==> src/rtl/ascii_frame_decoder_pkg.sv <==
// ascii_frame_pkg
//   Shared definitions for the ASCII valve-pattern frame decoder and any later
//   command parsers that reuse the character classifier:
//   - 2-bit channel code values,
//   - err_cause encodings reported alongside frame_err,
//   - the decoder FSM state type.
package ascii_frame_pkg;

  localparam logic [1:0] CODE_ZERO = 2'b00;
  localparam logic [1:0] CODE_ONE  = 2'b01;
  localparam logic [1:0] CODE_MODE = 2'b10;

  localparam logic [1:0] ERR_NONE    = 2'b00;
  localparam logic [1:0] ERR_BADCHAR = 2'b01;
  localparam logic [1:0] ERR_LENGTH  = 2'b10;
  localparam logic [1:0] ERR_OVERRUN = 2'b11;

  typedef enum logic [1:0] {
    ST_IDLE    = 2'd0,
    ST_COLLECT = 2'd1,
    ST_FLUSH   = 2'd2,
    ST_HOLD    = 2'd3
  } state_t;

endpackage

==> src/rtl/ascii_frame_decoder_if.sv <==
// ascii_frame_decoder_if
//   Byte-in / frame-out bundle of the ASCII frame decoder.
//   rx_data/rx_valid   : byte strobe from the UART receiver
//   frame_data/valid   : packed channel codes, held until frame_ready
//   frame_ready        : consumer acceptance
//   frame_err/err_cause: one-cycle discard pulse with its reason
//   modport slave  : decoder side
//   modport master : byte source / frame consumer side
interface ascii_frame_decoder_if #(
  parameter int NUM_CH = 8
);
  logic [7:0]          rx_data;
  logic                rx_valid;
  logic [2*NUM_CH-1:0] frame_data;
  logic                frame_valid;
  logic                frame_ready;
  logic                frame_err;
  logic [1:0]          err_cause;

  modport slave (
    input  rx_data, rx_valid, frame_ready,
    output frame_data, frame_valid, frame_err, err_cause
  );

  modport master (
    output rx_data, rx_valid, frame_ready,
    input  frame_data, frame_valid, frame_err, err_cause
  );
endinterface

==> src/rtl/ascii_frame_decoder_char_classify.sv <==
// ascii_char_classify
//   Purely combinational byte classifier.
//   data    : input byte
//   is_skip : byte is the ignored character (CR by default)
//   is_term : byte is the line terminator (LF by default)
//   is_code : byte is '0', '1' or the mode character; code holds its value
//   is_bad  : any other byte
module ascii_char_classify
  import ascii_frame_pkg::*;
#(
  parameter logic [7:0] TERM_CHAR = 8'h0A,
  parameter logic [7:0] SKIP_CHAR = 8'h0D,
  parameter logic [7:0] MODE_CHAR = 8'h6D
) (
  input  logic [7:0] data,
  output logic       is_code,
  output logic       is_term,
  output logic       is_skip,
  output logic       is_bad,
  output logic [1:0] code
);

  always_comb begin
    is_code = 1'b0;
    is_term = 1'b0;
    is_skip = 1'b0;
    is_bad  = 1'b0;
    code    = CODE_ZERO;
    if (data == SKIP_CHAR) begin
      is_skip = 1'b1;
    end else if (data == TERM_CHAR) begin
      is_term = 1'b1;
    end else if (data == 8'h30) begin
      is_code = 1'b1;
      code    = CODE_ZERO;
    end else if (data == 8'h31) begin
      is_code = 1'b1;
      code    = CODE_ONE;
    end else if (data == MODE_CHAR) begin
      is_code = 1'b1;
      code    = CODE_MODE;
    end else begin
      is_bad = 1'b1;
    end
  end

endmodule

==> src/rtl/ascii_frame_decoder.sv <==
// ascii_frame_decoder
//   Decodes a UART byte stream of '0'/'1'/'m' characters into NUM_CH 2-bit
//   channel codes, one frame per terminated line, and hands each complete
//   frame to the valve sequencer over a valid/ready handshake.
//   clk, rst : clock, synchronous active-high reset
//   fbus     : rx byte strobe in, frame/error reporting out (slave modport)
//   busy     : high whenever the decoder is not idle
module ascii_frame_decoder
  import ascii_frame_pkg::*;
#(
  parameter int         NUM_CH    = 8,
  parameter logic [7:0] TERM_CHAR = 8'h0A,
  parameter logic [7:0] SKIP_CHAR = 8'h0D,
  parameter logic [7:0] MODE_CHAR = 8'h6D
) (
  input  logic                  clk,
  input  logic                  rst,
  ascii_frame_decoder_if.slave  fbus,
  output logic                  busy
);

  localparam int            CW   = $clog2(NUM_CH + 1);
  localparam logic [CW-1:0] FULL = CW'(NUM_CH);

  logic       is_code, is_term, is_skip, is_bad;
  logic [1:0] cls_code;

  ascii_char_classify #(
    .TERM_CHAR (TERM_CHAR),
    .SKIP_CHAR (SKIP_CHAR),
    .MODE_CHAR (MODE_CHAR)
  ) u_classify (
    .data    (fbus.rx_data),
    .is_code (is_code),
    .is_term (is_term),
    .is_skip (is_skip),
    .is_bad  (is_bad),
    .code    (cls_code)
  );

  state_t        state_reg, state_next;
  logic [CW-1:0] count_reg, count_next;
  logic [1:0]    cause_reg, cause_next;
  logic          overrun_reg, overrun_next;
  logic          err_reg, err_next;
  logic [1:0]    err_cause_reg, err_cause_next;
  logic          wr_en;
  logic [CW-1:0] wr_idx;
  logic          overrun_hit;
  logic [1:0]    slot_reg [NUM_CH];

  // State register
  always_ff @(posedge clk) begin
    if (rst) begin
      state_reg     <= ST_IDLE;
      count_reg     <= '0;
      cause_reg     <= ERR_NONE;
      overrun_reg   <= 1'b0;
      err_reg       <= 1'b0;
      err_cause_reg <= ERR_NONE;
    end else begin
      state_reg     <= state_next;
      count_reg     <= count_next;
      cause_reg     <= cause_next;
      overrun_reg   <= overrun_next;
      err_reg       <= err_next;
      err_cause_reg <= err_cause_next;
    end
  end

  // Slot storage. Slots beyond the current line length keep stale codes;
  // only a line of exactly NUM_CH codes ever reaches HOLD, so they are
  // always overwritten before being presented.
  for (genvar gi = 0; gi < NUM_CH; gi++) begin : g_slot
    always_ff @(posedge clk) begin
      if (rst) begin
        slot_reg[gi] <= CODE_ZERO;
      end else if (wr_en && (wr_idx == CW'(gi))) begin
        slot_reg[gi] <= cls_code;
      end
    end
    assign fbus.frame_data[2*gi +: 2] = slot_reg[gi];
  end

  // Next-state logic
  always_comb begin
    state_next     = state_reg;
    count_next     = count_reg;
    cause_next     = cause_reg;
    overrun_next   = overrun_reg;
    err_next       = 1'b0;
    err_cause_next = ERR_NONE;
    wr_en          = 1'b0;
    wr_idx         = count_reg;
    overrun_hit    = 1'b0;
    case (state_reg)
      ST_IDLE: begin
        // A terminator here is a blank line and is ignored.
        if (fbus.rx_valid) begin
          if (is_code) begin
            wr_en      = 1'b1;
            wr_idx     = '0;
            count_next = CW'(1);
            state_next = ST_COLLECT;
          end else if (is_bad) begin
            cause_next = ERR_BADCHAR;
            state_next = ST_FLUSH;
          end
        end
      end
      ST_COLLECT: begin
        if (fbus.rx_valid) begin
          if (is_code) begin
            if (count_reg == FULL) begin
              cause_next = ERR_LENGTH;
              count_next = '0;
              state_next = ST_FLUSH;
            end else begin
              wr_en      = 1'b1;
              count_next = count_reg + CW'(1);
            end
          end else if (is_bad) begin
            cause_next = ERR_BADCHAR;
            count_next = '0;
            state_next = ST_FLUSH;
          end else if (is_term) begin
            count_next = '0;
            if (count_reg == FULL) begin
              overrun_next = 1'b0;
              state_next   = ST_HOLD;
            end else begin
              err_next       = 1'b1;
              err_cause_next = ERR_LENGTH;
              state_next     = ST_IDLE;
            end
          end
        end
      end
      ST_FLUSH: begin
        // The error is reported at the end of the offending line.
        if (fbus.rx_valid && is_term) begin
          err_next       = 1'b1;
          err_cause_next = cause_reg;
          count_next     = '0;
          state_next     = ST_IDLE;
        end
      end
      ST_HOLD: begin
        // Bytes arriving while a frame is held are dropped; a byte in the
        // handshake cycle itself still counts as overrun.
        overrun_hit = overrun_reg || (fbus.rx_valid && !is_skip);
        if (fbus.rx_valid && !is_skip) begin
          overrun_next = 1'b1;
          cause_next   = ERR_OVERRUN;
        end
        if (fbus.frame_ready) begin
          overrun_next = 1'b0;
          state_next   = overrun_hit ? ST_FLUSH : ST_IDLE;
        end
      end
      default: begin
        state_next = ST_IDLE;
        count_next = '0;
      end
    endcase
  end

  // Output logic
  always_comb begin
    fbus.frame_valid = (state_reg == ST_HOLD);
    fbus.frame_err   = err_reg;
    fbus.err_cause   = err_cause_reg;
    busy             = (state_reg != ST_IDLE);
  end

endmodule

==> src/flat_wrapper.sv <==
// flat-port wrapper written by rule: the top's interface ports become plain ports
module ascii_frame_decoder_flat import ascii_frame_pkg::*;
#(
  parameter int         NUM_CH    = 8,
  parameter logic [7:0] TERM_CHAR = 8'h0A,
  parameter logic [7:0] SKIP_CHAR = 8'h0D,
  parameter logic [7:0] MODE_CHAR = 8'h6D
)
  (clk, rst, busy, fbus_rx_data, fbus_rx_valid, fbus_frame_ready, fbus_frame_data, fbus_frame_valid, fbus_frame_err, fbus_err_cause);
  ascii_frame_decoder_if #(.NUM_CH(NUM_CH)) fbus_i ();
  input  logic clk;
  input  logic rst;
  output logic busy;
  input wire logic [$bits(fbus_i.rx_data)-1:0] fbus_rx_data;
  input wire logic [$bits(fbus_i.rx_valid)-1:0] fbus_rx_valid;
  input wire logic [$bits(fbus_i.frame_ready)-1:0] fbus_frame_ready;
  output wire logic [$bits(fbus_i.frame_data)-1:0] fbus_frame_data;
  output wire logic [$bits(fbus_i.frame_valid)-1:0] fbus_frame_valid;
  output wire logic [$bits(fbus_i.frame_err)-1:0] fbus_frame_err;
  output wire logic [$bits(fbus_i.err_cause)-1:0] fbus_err_cause;
  assign fbus_i.rx_data = fbus_rx_data;
  assign fbus_i.rx_valid = fbus_rx_valid;
  assign fbus_i.frame_ready = fbus_frame_ready;
  assign fbus_frame_data = fbus_i.frame_data;
  assign fbus_frame_valid = fbus_i.frame_valid;
  assign fbus_frame_err = fbus_i.frame_err;
  assign fbus_err_cause = fbus_i.err_cause;
  ascii_frame_decoder #(.NUM_CH(NUM_CH), .TERM_CHAR(TERM_CHAR), .SKIP_CHAR(SKIP_CHAR), .MODE_CHAR(MODE_CHAR)) u_core (.clk(clk), .rst(rst), .fbus(fbus_i), .busy(busy));
endmodule
==> config.mk <==
export PLATFORM = ihp-sg13g2
export DESIGN_NAME = ascii_frame_decoder_flat
export DESIGN_NICKNAME = d
export VERILOG_FILES = /design/src/rtl/ascii_frame_decoder_pkg.sv /design/src/rtl/ascii_frame_decoder_if.sv /design/src/rtl/ascii_frame_decoder_char_classify.sv /design/src/rtl/ascii_frame_decoder.sv /design/src/flat_wrapper.sv
export SDC_FILE = /design/constraint.sdc
export NUM_CORES = 1
export LEC_CHECK = 0
export ABC_AREA = 0
export BUFFER_PORTS_ARGS = -buffer_cell sg13g2_buf_1
export CORE_ASPECT_RATIO = 0.75
export CORE_MARGIN = 22
export CORE_UTILIZATION = 57
export CTS_CLUSTER_DIAMETER = 100
export DETAILED_ROUTE_END_ITERATION = 16
export GPL_TIMING_DRIVEN = 1
export PLACE_DENSITY = 0.83
export SLEW_MARGIN = 15
export SYNTH_ARGS = -nofsm -noshare
export SYNTH_HDL_FRONTEND = slang
export SYNTH_SLANG_ARGS = --single-unit
==> constraint.sdc <==
create_clock -name clk -period 2.1 [get_ports clk]
set_input_delay 0.315 -clock clk [delete_from_list [all_inputs] [get_ports clk]]
set_output_delay 0.315 -clock clk [all_outputs]
set_load 0.05 [all_outputs]
# Yosys cells after proc, flatten, opt, wreduce, memory -nomap -nowiden
# Memories as Yosys holds them, arrays and structs flattened.
# Cells that the tools add are included.
# Widths: inputs -> output; s select.
# word_totals
register_bits	12
latch_bits	0
ramBits	16
romBits	0
inputBits	12
output_inout_bits	21
mem_count	1
# op_classes
addsub	1
multipliers	0
div	0
magnitude_cmp	0
n_eq_ne	31
n_shift	0
n_mux	111
n_bitwise	8
reduce_logical	22
# mem_list
name	depth	width	rd	rd_ports_with_merged_regs	wr	line_no	rtl
u_core.slot_reg	8	2	8	0	8	ascii_frame_decoder.sv:50	logic [1:0] slot_reg [NUM_CH];
# op_table
cell	count
$mux 2	37
$mux 1	56
$mux 4	11
$eq 4x3->1 const B	4
$eq 8x4->1 const B	2
$eq 8x6->1 const B	2
$reduce_and 7->1	2
$ne 2x2->1 const B	6
$pmux 4 s3	1
$reduce_and 6->1	2
$logic_and 1x1->1	10
$ne 2x1->1 const B	5
$eq 4x2->1 const B	2
$eq 8x7->1 const B	1
$or 1x1->1	8
$pmux 2 s4	1
$pmux 1 s2	3
$pmux 2 s3	1
$reduce_bool 3->1	2
$add 4x1->4 const B	1
$eq 2x2->1 const B	2
$eq 4x1->1 const B	1
$eq 4x4->1 const B	1
$logic_not 4->1	1
10 further kinds	11

# Logic depth before layout (Yosys ltp)
# Gate-level depths: netlist of run 1.
# logic_depth
word_depth	15
ltp_mapped	7
mapped_depth_nobuf	6

# Hierarchy
# From an unflattened synthesis of run 1, not the netlist that was laid out.
# hier_totals
cells_unflattened	188
hier_area_um2	3006.4
# modules_own_cells
mod	n_inst	cells_per_inst	area_per_inst_um2	seq_area_each_um2
ascii_frame_decoder	1	171	2810.5	1371.7
ascii_char_classify	1	17	196.0	0.0

# Worst setup path before layout of run 1
# OpenSTA, ideal clock, no wires.
# synth_timing
path_kind	input port to flip-flop
from	input port fbus_rx_data[0]
to	memory u_core.slot_reg[5][0], in the netlist u_core.slot_reg[1][2]
arrival_time_ns	1.267
t_required_ns	1.974
slack_ns	0.707
stages	7
path_cell_list	nor2b_2 -> nand4_1 -> a21oi_2 -> and4_1 -> buf_8 -> nand3_1 -> a21oi_1
# synth_lines
item	line_no	rtl
start, declared	flat_wrapper.sv:14	input wire logic [$bits(fbus_i.rx_data)-1:0] fbus_rx_data;
end, declared	ascii_frame_decoder.sv:50	

==> results by group, run 1 <==
Run status
  • Status: complete, no violations

STA
  • Max Clk Rate: 699 MHz
  • Slew at the pin closest to its max-slew limit: 0.371 ns
  • Total negative setup slack: 0 ns
  • Setup violators final: 0
  • Max-fanout violation count: 0
  • Tmin final: 1.43 ns
  • Worst clock skew: 0.0116 ns
  • Hold Violations, Final: 0
  • Max-slew headroom: 85.2%
  • Slew Limit Fails: 0
  • Crit share post-route: 68.2%
  • RSZ-0062 raised after global routing: no

Synthesis
  • Netlist cell types: 28
  • Yosys warns: 1
  • Post-synth top area cell: dfrbpq_1
  • Seq/Total Area, Yosys: 43.2%
  • Synth top area share: 43.2%
  • #FFs+latches synth: 28
  • Synth Cell Area: 3170 um2
  • Cell count after synthesis: 219
  • Syn Area/Cell: 14.5 um2
  • Top cells by area, synth: dfrbpq_1, a21oi_1, nand2_1

Power
  • Total power: 1.02 mW
  • Sw Share: 17.3%
  • Lkg Pwr: 103 nW
  • Internal cell power: 845 uW
  • Clock power frac: 19.1%
  • Sequential share of power: 71.3%
  • Net Switching: 177 uW
  • VDD IR-drop max: 2.07 mV
  • Power Density: 279 nW/um2
  • Comb pwr share: 9.6%

Finish
  • Area delta synth->final: 15.4%
  • Register Area: 1370 um2
  • Final nets: 298
  • Max FFs per register: 16
  • Multi-input gate area: 1640 um2
  • FILL cells: 284
  • Most frequent cells in the layout: buf_1, nand2_1, dfrbpq_1, tiehi, a21oi_1
  • Commonest non-fill, non-tap cell in the layout: buf_1
  • Share of layout cells above drive strength 1: 4.58%
  • ANT cells: 0
  • Finished Core Util: 70.4%

Worst setup path
  • Critical path class: primary input to register
  • Crit-path max FO: 8
  • Worst Setup Start Kind: primary input
  • Critical Path AT: 1.50 ns
  • Critical Path RT: 2.17 ns
  • Crit. End Element: register
  • R2R Setup Slk: 0.73 ns
  • R2r worst-path depth: 6
  • RR Endpoint: u_core.overrun_reg
  • Critical R2R Launch: u_core.count_reg[0]

Routing
  • Antenna-violating nets left: 0
  • Avg WL per Cell: 21.9 um
  • WL final: 6210 um
  • Initial DRC count: 158
  • Vias per cell: 6.00
  • Vias: 1703
  • Pre-Repair DR Iteration Count: 4
  • Drt drc: 0

CTS
  • Clock buffer count from CTS: 5
  • Clk root buf: buf_4
  • CTS HTree Levels: 2
  • Num Clock Sinks: 28
  • Clock slew at reported path FFs: 0.05 ns
  • Post-CTS Setup Bufs: 0
  • CTS tree: done
  • Post-CTS Resized: 0
  • Worst-Skew Late Latency: 0.20 ns
  • Clock Path Buffers: 2
  • Cts hold-fix bufs: 0

Min path
  • Hold Crit Start: u_core.cause_reg[0]
  • Sink of the worst hold path: u_core.fbus.err_cause[0]
  • Worst hold-check path type: register to register
  • Hold Crit Depth: 2

Floorplanning
  • Die width: 130 um
  • Io pins: 33
  • Die H: 109 um
  • Core Footprint: 5200 um2
  • Initial cell density of the core: 61.0%
  • Die area: 14100 um2
  • N_taps: 0
  • Rows: 16

GRT
  • Gr ovfl total: 0
  • Global-route wire length before repair: 10400 um
  • Largest net degree at the start of global routing: 9
  • Number of global-route vias before repair: 1759
  • Antenna violations before repair: 0
  • Gr usage total: 6.30%

Place
  • Post-DP HPWL: 5080 um
  • PortBufs: 32
  • Routability Congestion: 0.527

Run
  • Total of max-cap violations: 0
[layer usage]
metal | routed length [um] | global-route usage [%] | part of all wire, % | up-vias
Metal1 | - | - | - | 906
Metal3 | 3180 | 11.0 | 51 | 29
Metal5 | 0 | 0 | 0 | -
Metal2 | 2890 | 14.6 | 47 | 768
Metal4 | 135 | 0 | 2.2 | 0
[final cells by class]
type | count | share of cell area (%)
Multi-Input combinational cell | 169 | 44.8
Sequential cell | 28 | 37.5
Timing Repair Buffer | 43 | 8.53
Tie cell | 28 | 5.55
Clock buffer | 5 | 1.98
Inverter | 11 | 1.64
[per-stage QoR]
step	hold slack, ns	setup WS [ns]	instances	cell area [um2]
floorplan	0.258	0.707	246	3370
global placement	0.278	0.534	279	3590
detailed placement	0.274	0.482	279	3590
CTS	0.288	0.687	284	3660
global route	0.315	0.539	284	3660
finish	0.283	0.668	284	3660
[logic make-up after synthesis]
kind of cell    count (synthesis)  share of synthesized area, %
mux                             4                          2.35
other cells                     1                         0.229
simple gates                  111                          32.5
flops                          28                          43.2
compound gates                 54                          16.9
buf+inv                        21                          4.81
[cells in the mapped netlist, drive strengths merged]
master  count
and2        8
nor3        3
nor2       15
or2         1
buf        10
nand3      19
o21ai      18
nor4        2
inv        11
nor2b      10
a21oi      28
nand2      28
nand3b      3
a21o        2
nand4      14
and3        1
and4        4
mux2        4
a221oi      6
nand2b      3
dfrbpq     28
tiehi       1
[worst max-delay path by stage]
| stage | from | endpoint | slack (ns) | depth (start not counted) |
|---|---|---|---|---|
| floorplan | fbus_rx_data[0] | u_core.slot_reg[1][2] | 0.71 | 7 |
| global placement | fbus_rx_data[2] | u_core.slot_reg[1][6] | 0.53 | 8 |
| global route | fbus_rx_data[2] | u_core.slot_reg[1][6] | 0.54 | 8 |
| detailed placement | fbus_rx_data[0] | u_core.slot_reg[1][6] | 0.48 | 8 |
| CTS | fbus_rx_data[0] | u_core.slot_reg[1][7] | 0.69 | 8 |
| finish | fbus_rx_data[2] | u_core.slot_reg[1][7] | 0.67 | 8 |
[power by group through the flow]
stage | Clock [mW] | Sequential [mW] | Combinational [mW]
2_1_floorplan | 0 | 0.737 | 0.0702
3_3_place_gp | 0 | 0.739 | 0.0939
3_5_place_dp | 0 | 0.739 | 0.0949
4_1_cts | 0.204 | 0.728 | 0.0950
5_1_grt | 0.220 | 0.728 | 0.110
6_report | 0.195 | 0.728 | 0.0976
[worst max-delay path: stages]
cell and delay, ns:
buf_1 0.09, and2_1 0.15, nand4_1 0.26, a21oi_2 0.14, buf_1 0.18, nand4_1 0.21
nand2_1 0.08, a21oi_1 0.07
Power figures use the tool's default switching activity.
==> run 2, diff against run 1 <==
--- a/config.mk
+++ b/config.mk
@@ -9,11 +9,11 @@
 export BUFFER_PORTS_ARGS = -buffer_cell sg13g2_buf_1
 export CORE_ASPECT_RATIO = 0.75
 export CORE_MARGIN = 22
-export CORE_UTILIZATION = 57
+export CORE_UTILIZATION = 51
 export CTS_CLUSTER_DIAMETER = 100
 export DETAILED_ROUTE_END_ITERATION = 16
 export GPL_TIMING_DRIVEN = 1
-export PLACE_DENSITY = 0.83
+export PLACE_DENSITY = 0.78
 export SLEW_MARGIN = 15
 export SYNTH_ARGS = -nofsm -noshare
 export SYNTH_HDL_FRONTEND = slang
==> constraint.sdc (replaced) <==
create_clock -name clk -period 1.3 [get_ports clk]
set_input_delay 0.195 -clock clk [delete_from_list [all_inputs] [get_ports clk]]
set_output_delay 0.195 -clock clk [all_outputs]
set_load 0.05 [all_outputs]
==> results by group, run 2 (synthesized netlist as in run 1, its figures left out) <==
STA
  • Setup violators final: 0
  • Crit share post-route: 91.7%
  • Hold_ws: 0.293 ns
  • Hold Violations, Final: 0
  • Slew at the pin closest to its max-slew limit: 0.286 ns
  • Slew Limit Fails: 0
  • RSZ-0062 raised after global routing: no
  • Max Clk Rate: 839 MHz
  • Max-fanout violation count: 0
  • Tmin final: 1.19 ns
  • Max-slew headroom: 88.6%
  • Worst clock skew: 0.00864 ns

CTS
  • CTS HTree Levels: 2
  • Worst-Skew Late Latency: 0.19 ns
  • Clock buffer count from CTS: 5
  • Clock Path Buffers: 2
  • Clk root buf: buf_4
  • Num Clock Sinks: 28
  • Clock slew at reported path FFs: 0.05 ns
  • Cts hold-fix bufs: 0
  • CTS tree: done

Floorplanning
  • Io pins: 33
  • Initial cell density of the core: 54.4%
  • Die H: 112 um
  • Die area: 15200 um2
  • Rows: 17
  • Core Footprint: 5830 um2
  • N_taps: 0
  • Die width: 135 um

GRT
  • Global routing's busiest layer: Metal2
  • GR Layer Usage Metal2: 14.4%
  • Metal4 GRT Util: 0%
  • Metal3 GRT Util: 11.1%
  • Largest net degree at the start of global routing: 9
  • Number of global-route vias before repair: 1952
  • Gr usage total: 6.29%
  • Global-route wire length before repair: 11100 um
  • Gr ovfl total: 0
  • Antenna violations before repair: 0

Worst setup path
  • R2R Setup Slk: 0.11 ns
  • Crit-path max FO: 7
  • RR Endpoint: u_core.count_reg[0]
  • Critical Path AT: 1.26 ns
  • CP startpoint: fbus_rx_data[5]
  • Worst Setup Start Kind: primary input
  • Crit path capture: u_core.slot_reg[1][6]
  • Crit. End Element: register
  • Critical path class: primary input to register
  • Critical Path RT: 1.37 ns
  • R2r worst-path depth: 7
  • Critical R2R Launch: u_core.state_reg[1]

Routing
  • Metal3 wire len: 3290 um
  • Metal2 WL: 3280 um
  • Initial DRC count: 99
  • Avg WL per Cell: 20.9 um
  • Vias per cell: 5.74
  • Pre-Repair DR Iteration Count: 4
  • Vias: 1831
  • Drt drc: 0
  • DR WL Metal4: 101 um
  • WL final: 6680 um
  • Antenna-violating nets left: 0

Power
  • VDD IR-drop max: 5.70 mV
  • Power Density: 422 nW/um2
  • Lkg Pwr: 126 nW

Finish
  • Final nets: 333
  • Final instance area: 3940 um2
  • ANT cells: 0
  • FILL cells: 331
  • Area delta synth->final: 24.3%
  • Most frequent cells in the layout: buf_1, nand2_1, tiehi
  • Finished Layout Cells: 319
  • Share of layout cells above drive strength 1: 7.21%
  • Commonest non-fill, non-tap cell in the layout: buf_1
  • Max FFs per register: 16

Run status
  • Status: complete, no violations

Place
  • Routability Congestion: 0.527
  • Post-DP HPWL: 5490 um
  • PortBufs: 32
  • Post-Place Cell Area: 3860 um2
  • Cell Count Post-Placement: 313

Run
  • Total of max-cap violations: 0

Min path
  • Worst hold-check path type: register to register
## run 2: worst min path at each step
stage,from,end,cells past startpoint
finish,u_core.cause_reg[0],u_core.fbus.err_cause[0],2
global placement,u_core.cause_reg[0],u_core.fbus.err_cause[0],2
global route,u_core.slot_reg[1][2],u_core.slot_reg[1][2],2
floorplan,u_core.cause_reg[0],u_core.fbus.err_cause[0],2
detailed placement,u_core.cause_reg[0],u_core.fbus.err_cause[0],2
CTS,u_core.cause_reg[0],u_core.fbus.err_cause[0],2
## run 2: where the power goes
| part | switching (mW) | internal (mW) |
|---|---|---|
| sequential | 0.00717 | 1.17 |
| clock | 0.171 | 0.142 |
| combinational | 0.109 | 0.0634 |
## run 2: final cells by class
| cell class | count | area (um2) | share of cell area, % |
|---|---|---|---|
| sequential | 28 | 1380 | 34.9 |
| clock buffer | 5 | 72.6 | 1.84 |
| tie | 28 | 203 | 5.15 |
| multi-input combinational | 169 | 1640 | 41.6 |
| inverter | 11 | 59.9 | 1.52 |
| timing repair buffer | 78 | 590 | 15.0 |
## run 2: routing by layer
layer	vias up	share of wire, %
Metal1	976	-
Metal2	821	49
Metal3	34	49
Metal4	0	1.5
Metal5	-	0
## run 2: metrics by stage
stage	worst slack (ns)	utilization [%]	setup TNS, ns	total power [mW]
floorplan	0.0270	-	0	1.30
global placement	-0.0550	66.2	-0.297	1.36
detailed placement	-0.100	66.2	-1.06	1.36
CTS	0.0533	67.4	0	1.67
global route	0.0000957	67.6	0	1.73
finish	0.108	67.6	0	1.67
## run 2: critical path, stage by stage
cell     delay [ns]
buf_1          0.07
nor2b_2        0.16
nand4_1        0.14
buf_4          0.11
a21oi_2        0.09
buf_2          0.14
nand4_1        0.21
nand2_1        0.08
a21oi_1        0.07
## run 2: timing repair
item / CTS / global route
setup buffers: 0 / 1
resized for setup: 0 / 3
endpoints found under the setup margin: 0 / 5
==> run 3, diff against run 2 <==
--- a/config.mk
+++ b/config.mk
@@ -9,12 +9,13 @@
 export BUFFER_PORTS_ARGS = -buffer_cell sg13g2_buf_1
 export CORE_ASPECT_RATIO = 0.75
 export CORE_MARGIN = 22
-export CORE_UTILIZATION = 51
-export CTS_CLUSTER_DIAMETER = 100
+export CORE_UTILIZATION = 50
+export CTS_CLUSTER_DIAMETER = 120
 export DETAILED_ROUTE_END_ITERATION = 16
 export GPL_TIMING_DRIVEN = 1
 export PLACE_DENSITY = 0.78
 export SLEW_MARGIN = 15
 export SYNTH_ARGS = -nofsm -noshare
 export SYNTH_HDL_FRONTEND = slang
+export SYNTH_HIERARCHICAL = 1
 export SYNTH_SLANG_ARGS = --single-unit
==> results by group, run 3 <==
Run status
  • Status: complete, but fails checks
  • Failing checks: negative setup slack

Floorplanning
  • N_taps: 0
  • Die width: 134 um
  • Core Footprint: 5740 um2
  • Die H: 111 um
  • Initial cell density of the core: 52.4%
  • Rows: 17
  • Die area: 14800 um2
  • Io pins: 33

Place
  • Post-DP HPWL: 4730 um
  • PortBufs: 32
  • Routability Congestion: 0.504
  • Post-Place Cell Area: 3610 um2

Worst setup path
  • R2R Setup Slk: 0.07 ns
  • RR Endpoint: u_core/state_reg[0]
  • Worst Setup Start Kind: primary input
  • Critical Path RT: 1.38 ns
  • Critical Path AT: 1.42 ns
  • CP startpoint: fbus_rx_data[4]
  • Crit. End Element: register
  • R2r worst-path depth: 7
  • Crit path capture: u_core/state_reg[0]
  • Critical R2R Launch: u_core/state_reg[0]
  • Crit-path max FO: 5
  • Critical path class: primary input to register

Synthesis
  • Most frequent cells after synthesis: dfrbpq_1, nor2b_1, nand2_1, mux2_1, nand2b_1
  • Synth top area share: 45.6%
  • #FFs+latches synth: 28
  • Cell count after synthesis: 188
  • Yosys warns: 5
  • Top cells by area, synth: dfrbpq_1, mux2_1, nor2b_1
  • Synth Cell Area: 3010 um2
  • Seq/Total Area, Yosys: 45.6%
  • Post-synth top area cell: dfrbpq_1
  • Netlist cell types: 27
  • Most used DFF post-synth: dfrbpq_1
  • Most common cell in the netlist: dfrbpq_1
  • Syn Area/Cell: 16.0 um2

CTS
  • Num Clock Sinks: 28
  • Cts hold-fix bufs: 0
  • Clock slew at reported path FFs: 0.05 ns
  • Clk root buf: buf_4
  • Clock Path Buffers: 2
  • CTS HTree Levels: 2
  • Clock buffer count from CTS: 5
  • Worst-Skew Late Latency: 0.20 ns
  • CTS tree: done

Power
  • Net Switching: 281 uW
  • Internal cell power: 1.38 mW
  • Total power: 1.66 mW
  • Comb pwr share: 9.1%
  • Power Density: 415 nW/um2
  • Sw Share: 16.9%
  • Lkg Pwr: 130 nW
  • Clock power frac: 19.9%
  • VDD IR-drop max: 2.24 mV
  • Sequential share of power: 71.0%

STA
  • RSZ-0062 raised after global routing: yes
  • Max-slew headroom: 90.8%
  • Max Clk Rate: 746 MHz
  • Slew Limit Fails: 0
  • Worst clock skew: 0.00425 ns
  • Hold Violations, Final: 0
  • Tmin final: 1.34 ns
  • Setup violators final: 2
  • Slew at the pin closest to its max-slew limit: 0.230 ns
  • Setup WS post-layout: -0.0403 ns
  • Max-fanout violation count: 0
  • Crit share post-route: 103%

Run
  • Total of max-cap violations: 0

Routing
  • DR WL Metal4: 190 um
  • Avg WL per Cell: 22.4 um
  • Pre-Repair DR Iteration Count: 4
  • Antenna-violating nets left: 0
  • Drt drc: 0
  • Metal2 WL: 3440 um
  • Metal3 wire len: 2920 um
  • Vias per cell: 5.66
  • Vias: 1659
  • WL final: 6560 um
  • Initial DRC count: 98

Finish
  • Share of layout cells above drive strength 1: 16.0%
  • Max FFs per register: 16
  • Most frequent cells in the layout: buf_1, dfrbpq_1, tiehi
  • Multi-input gate area: 1640 um2
  • Register Area: 1370 um2
  • ANT cells: 0
  • FILL cells: 267
  • Final nets: 307
  • Commonest non-fill, non-tap cell in the layout: buf_1
  • Final instance area: 4000 um2
  • Area delta synth->final: 33.2%

GRT
  • Gr usage total: 5.94%
  • Antenna violations before repair: 0
  • Largest net degree at the start of global routing: 9
  • Global-route wire length before repair: 9910 um
  • Gr ovfl total: 0
  • Number of global-route vias before repair: 1674

Min path
  • Worst hold-check path type: primary input to register
-- run 3: changes by cell type after synthesis, moves of 12 or more --
cell     before  now
nor2b_1       7   25
a21oi_1      27   10
mux2_1        3   16
nand4_1      14    1
nand3_1      19    7
o21ai_1      18    6
-- run 3: cells by family (layout without fill, tap and decap cells) --
family / after synthesis / in the layout / synth area share [%]
other: 1 / 28 / 0.241
flip-flops: 28 / 28 / 45.6
buffers and inverters: 14 / 92 / 3.08
multiplexers: 16 / 16 / 9.66
AO/OA/AOI/OAI: 25 / 25 / 8.75
AND/OR/NAND/NOR: 104 / 104 / 32.6
-- run 3: power by group through the flow --
stage / Combinational (mW) / Clock (mW) / Sequential, mW
2_1_floorplan: 0.0787 / 0 / 1.19
3_3_place_gp: 0.114 / 0 / 1.19
3_5_place_dp: 0.115 / 0 / 1.20
4_1_cts: 0.125 / 0.337 / 1.18
5_1_grt: 0.165 / 0.365 / 1.18
6_report: 0.151 / 0.330 / 1.18
-- run 3: metrics by stage --
step	cells	setup TNS, ns	setup WS (ns)	hold slack (ns)	util [%]
6_report	293	-0.0521	-0.0403	0.161	69.8
2_1_floorplan	215	-1.81	-0.172	0.265	-
3_5_place_dp	269	-4.76	-0.245	0.301	62.8
3_3_place_gp	269	-4.25	-0.225	0.306	62.8
4_1_cts	286	0	0.00154	0.164	66.3
5_1_grt	293	-0.573	-0.0730	0.175	69.8
-- run 3: worst max-delay path, stage by stage --
cell	delay [ns]
buf_2	0.06
buf_2	0.08
nand2b_1	0.07
nor4_2	0.18
or2_2	0.17
buf_2	0.11
inv_1	0.05
nor2_1	0.10
a221oi_1	0.11
buf_2	0.11
nand2b_1	0.10
a21oi_2	0.08
-- run 3: layer usage --
layer,share of wire (%),up-vias,global-route usage [%]
Metal1,-,852,-
Metal2,53,753,14.7
Metal3,45,54,9.49
Metal4,2.9,0,0.223
Metal5,0,-,0
-- run 3: cell type report --
type,instances,area share [%]
clock buffer,5,1.81
inverter,7,0.952
multi-input combinational,145,41.0
sequential,28,34.3
tie,28,5.07
timing repair buffer,80,16.9
-- run 3: worst min path at each step --
| stage | slack (ns) | start | to | depth (start not counted) |
|---|---|---|---|---|
| after floorplan | 0.26 | u_core/cause_reg[0] | u_core/fbus.err_cause[0] | 2 |
| after global routing | 0.18 | fbus_frame_ready | u_core/overrun_reg | 2 |
| after detailed placement | 0.30 | u_core/cause_reg[0] | u_core/fbus.err_cause[0] | 2 |
| after CTS | 0.16 | fbus_frame_ready | u_core/overrun_reg | 2 |
| final | 0.16 | fbus_frame_ready | u_core/overrun_reg | 2 |
| after global placement | 0.31 | u_core/overrun_reg | u_core/overrun_reg | 2 |
-- run 3: what timing repair did --
action                                  4_1_cts  5_1_grt
gates resized for setup                       5       28
cloned                                        0        0
setup buffers                                12        8
endpoints found under the setup margin        3       25
pin swaps                                     9       19
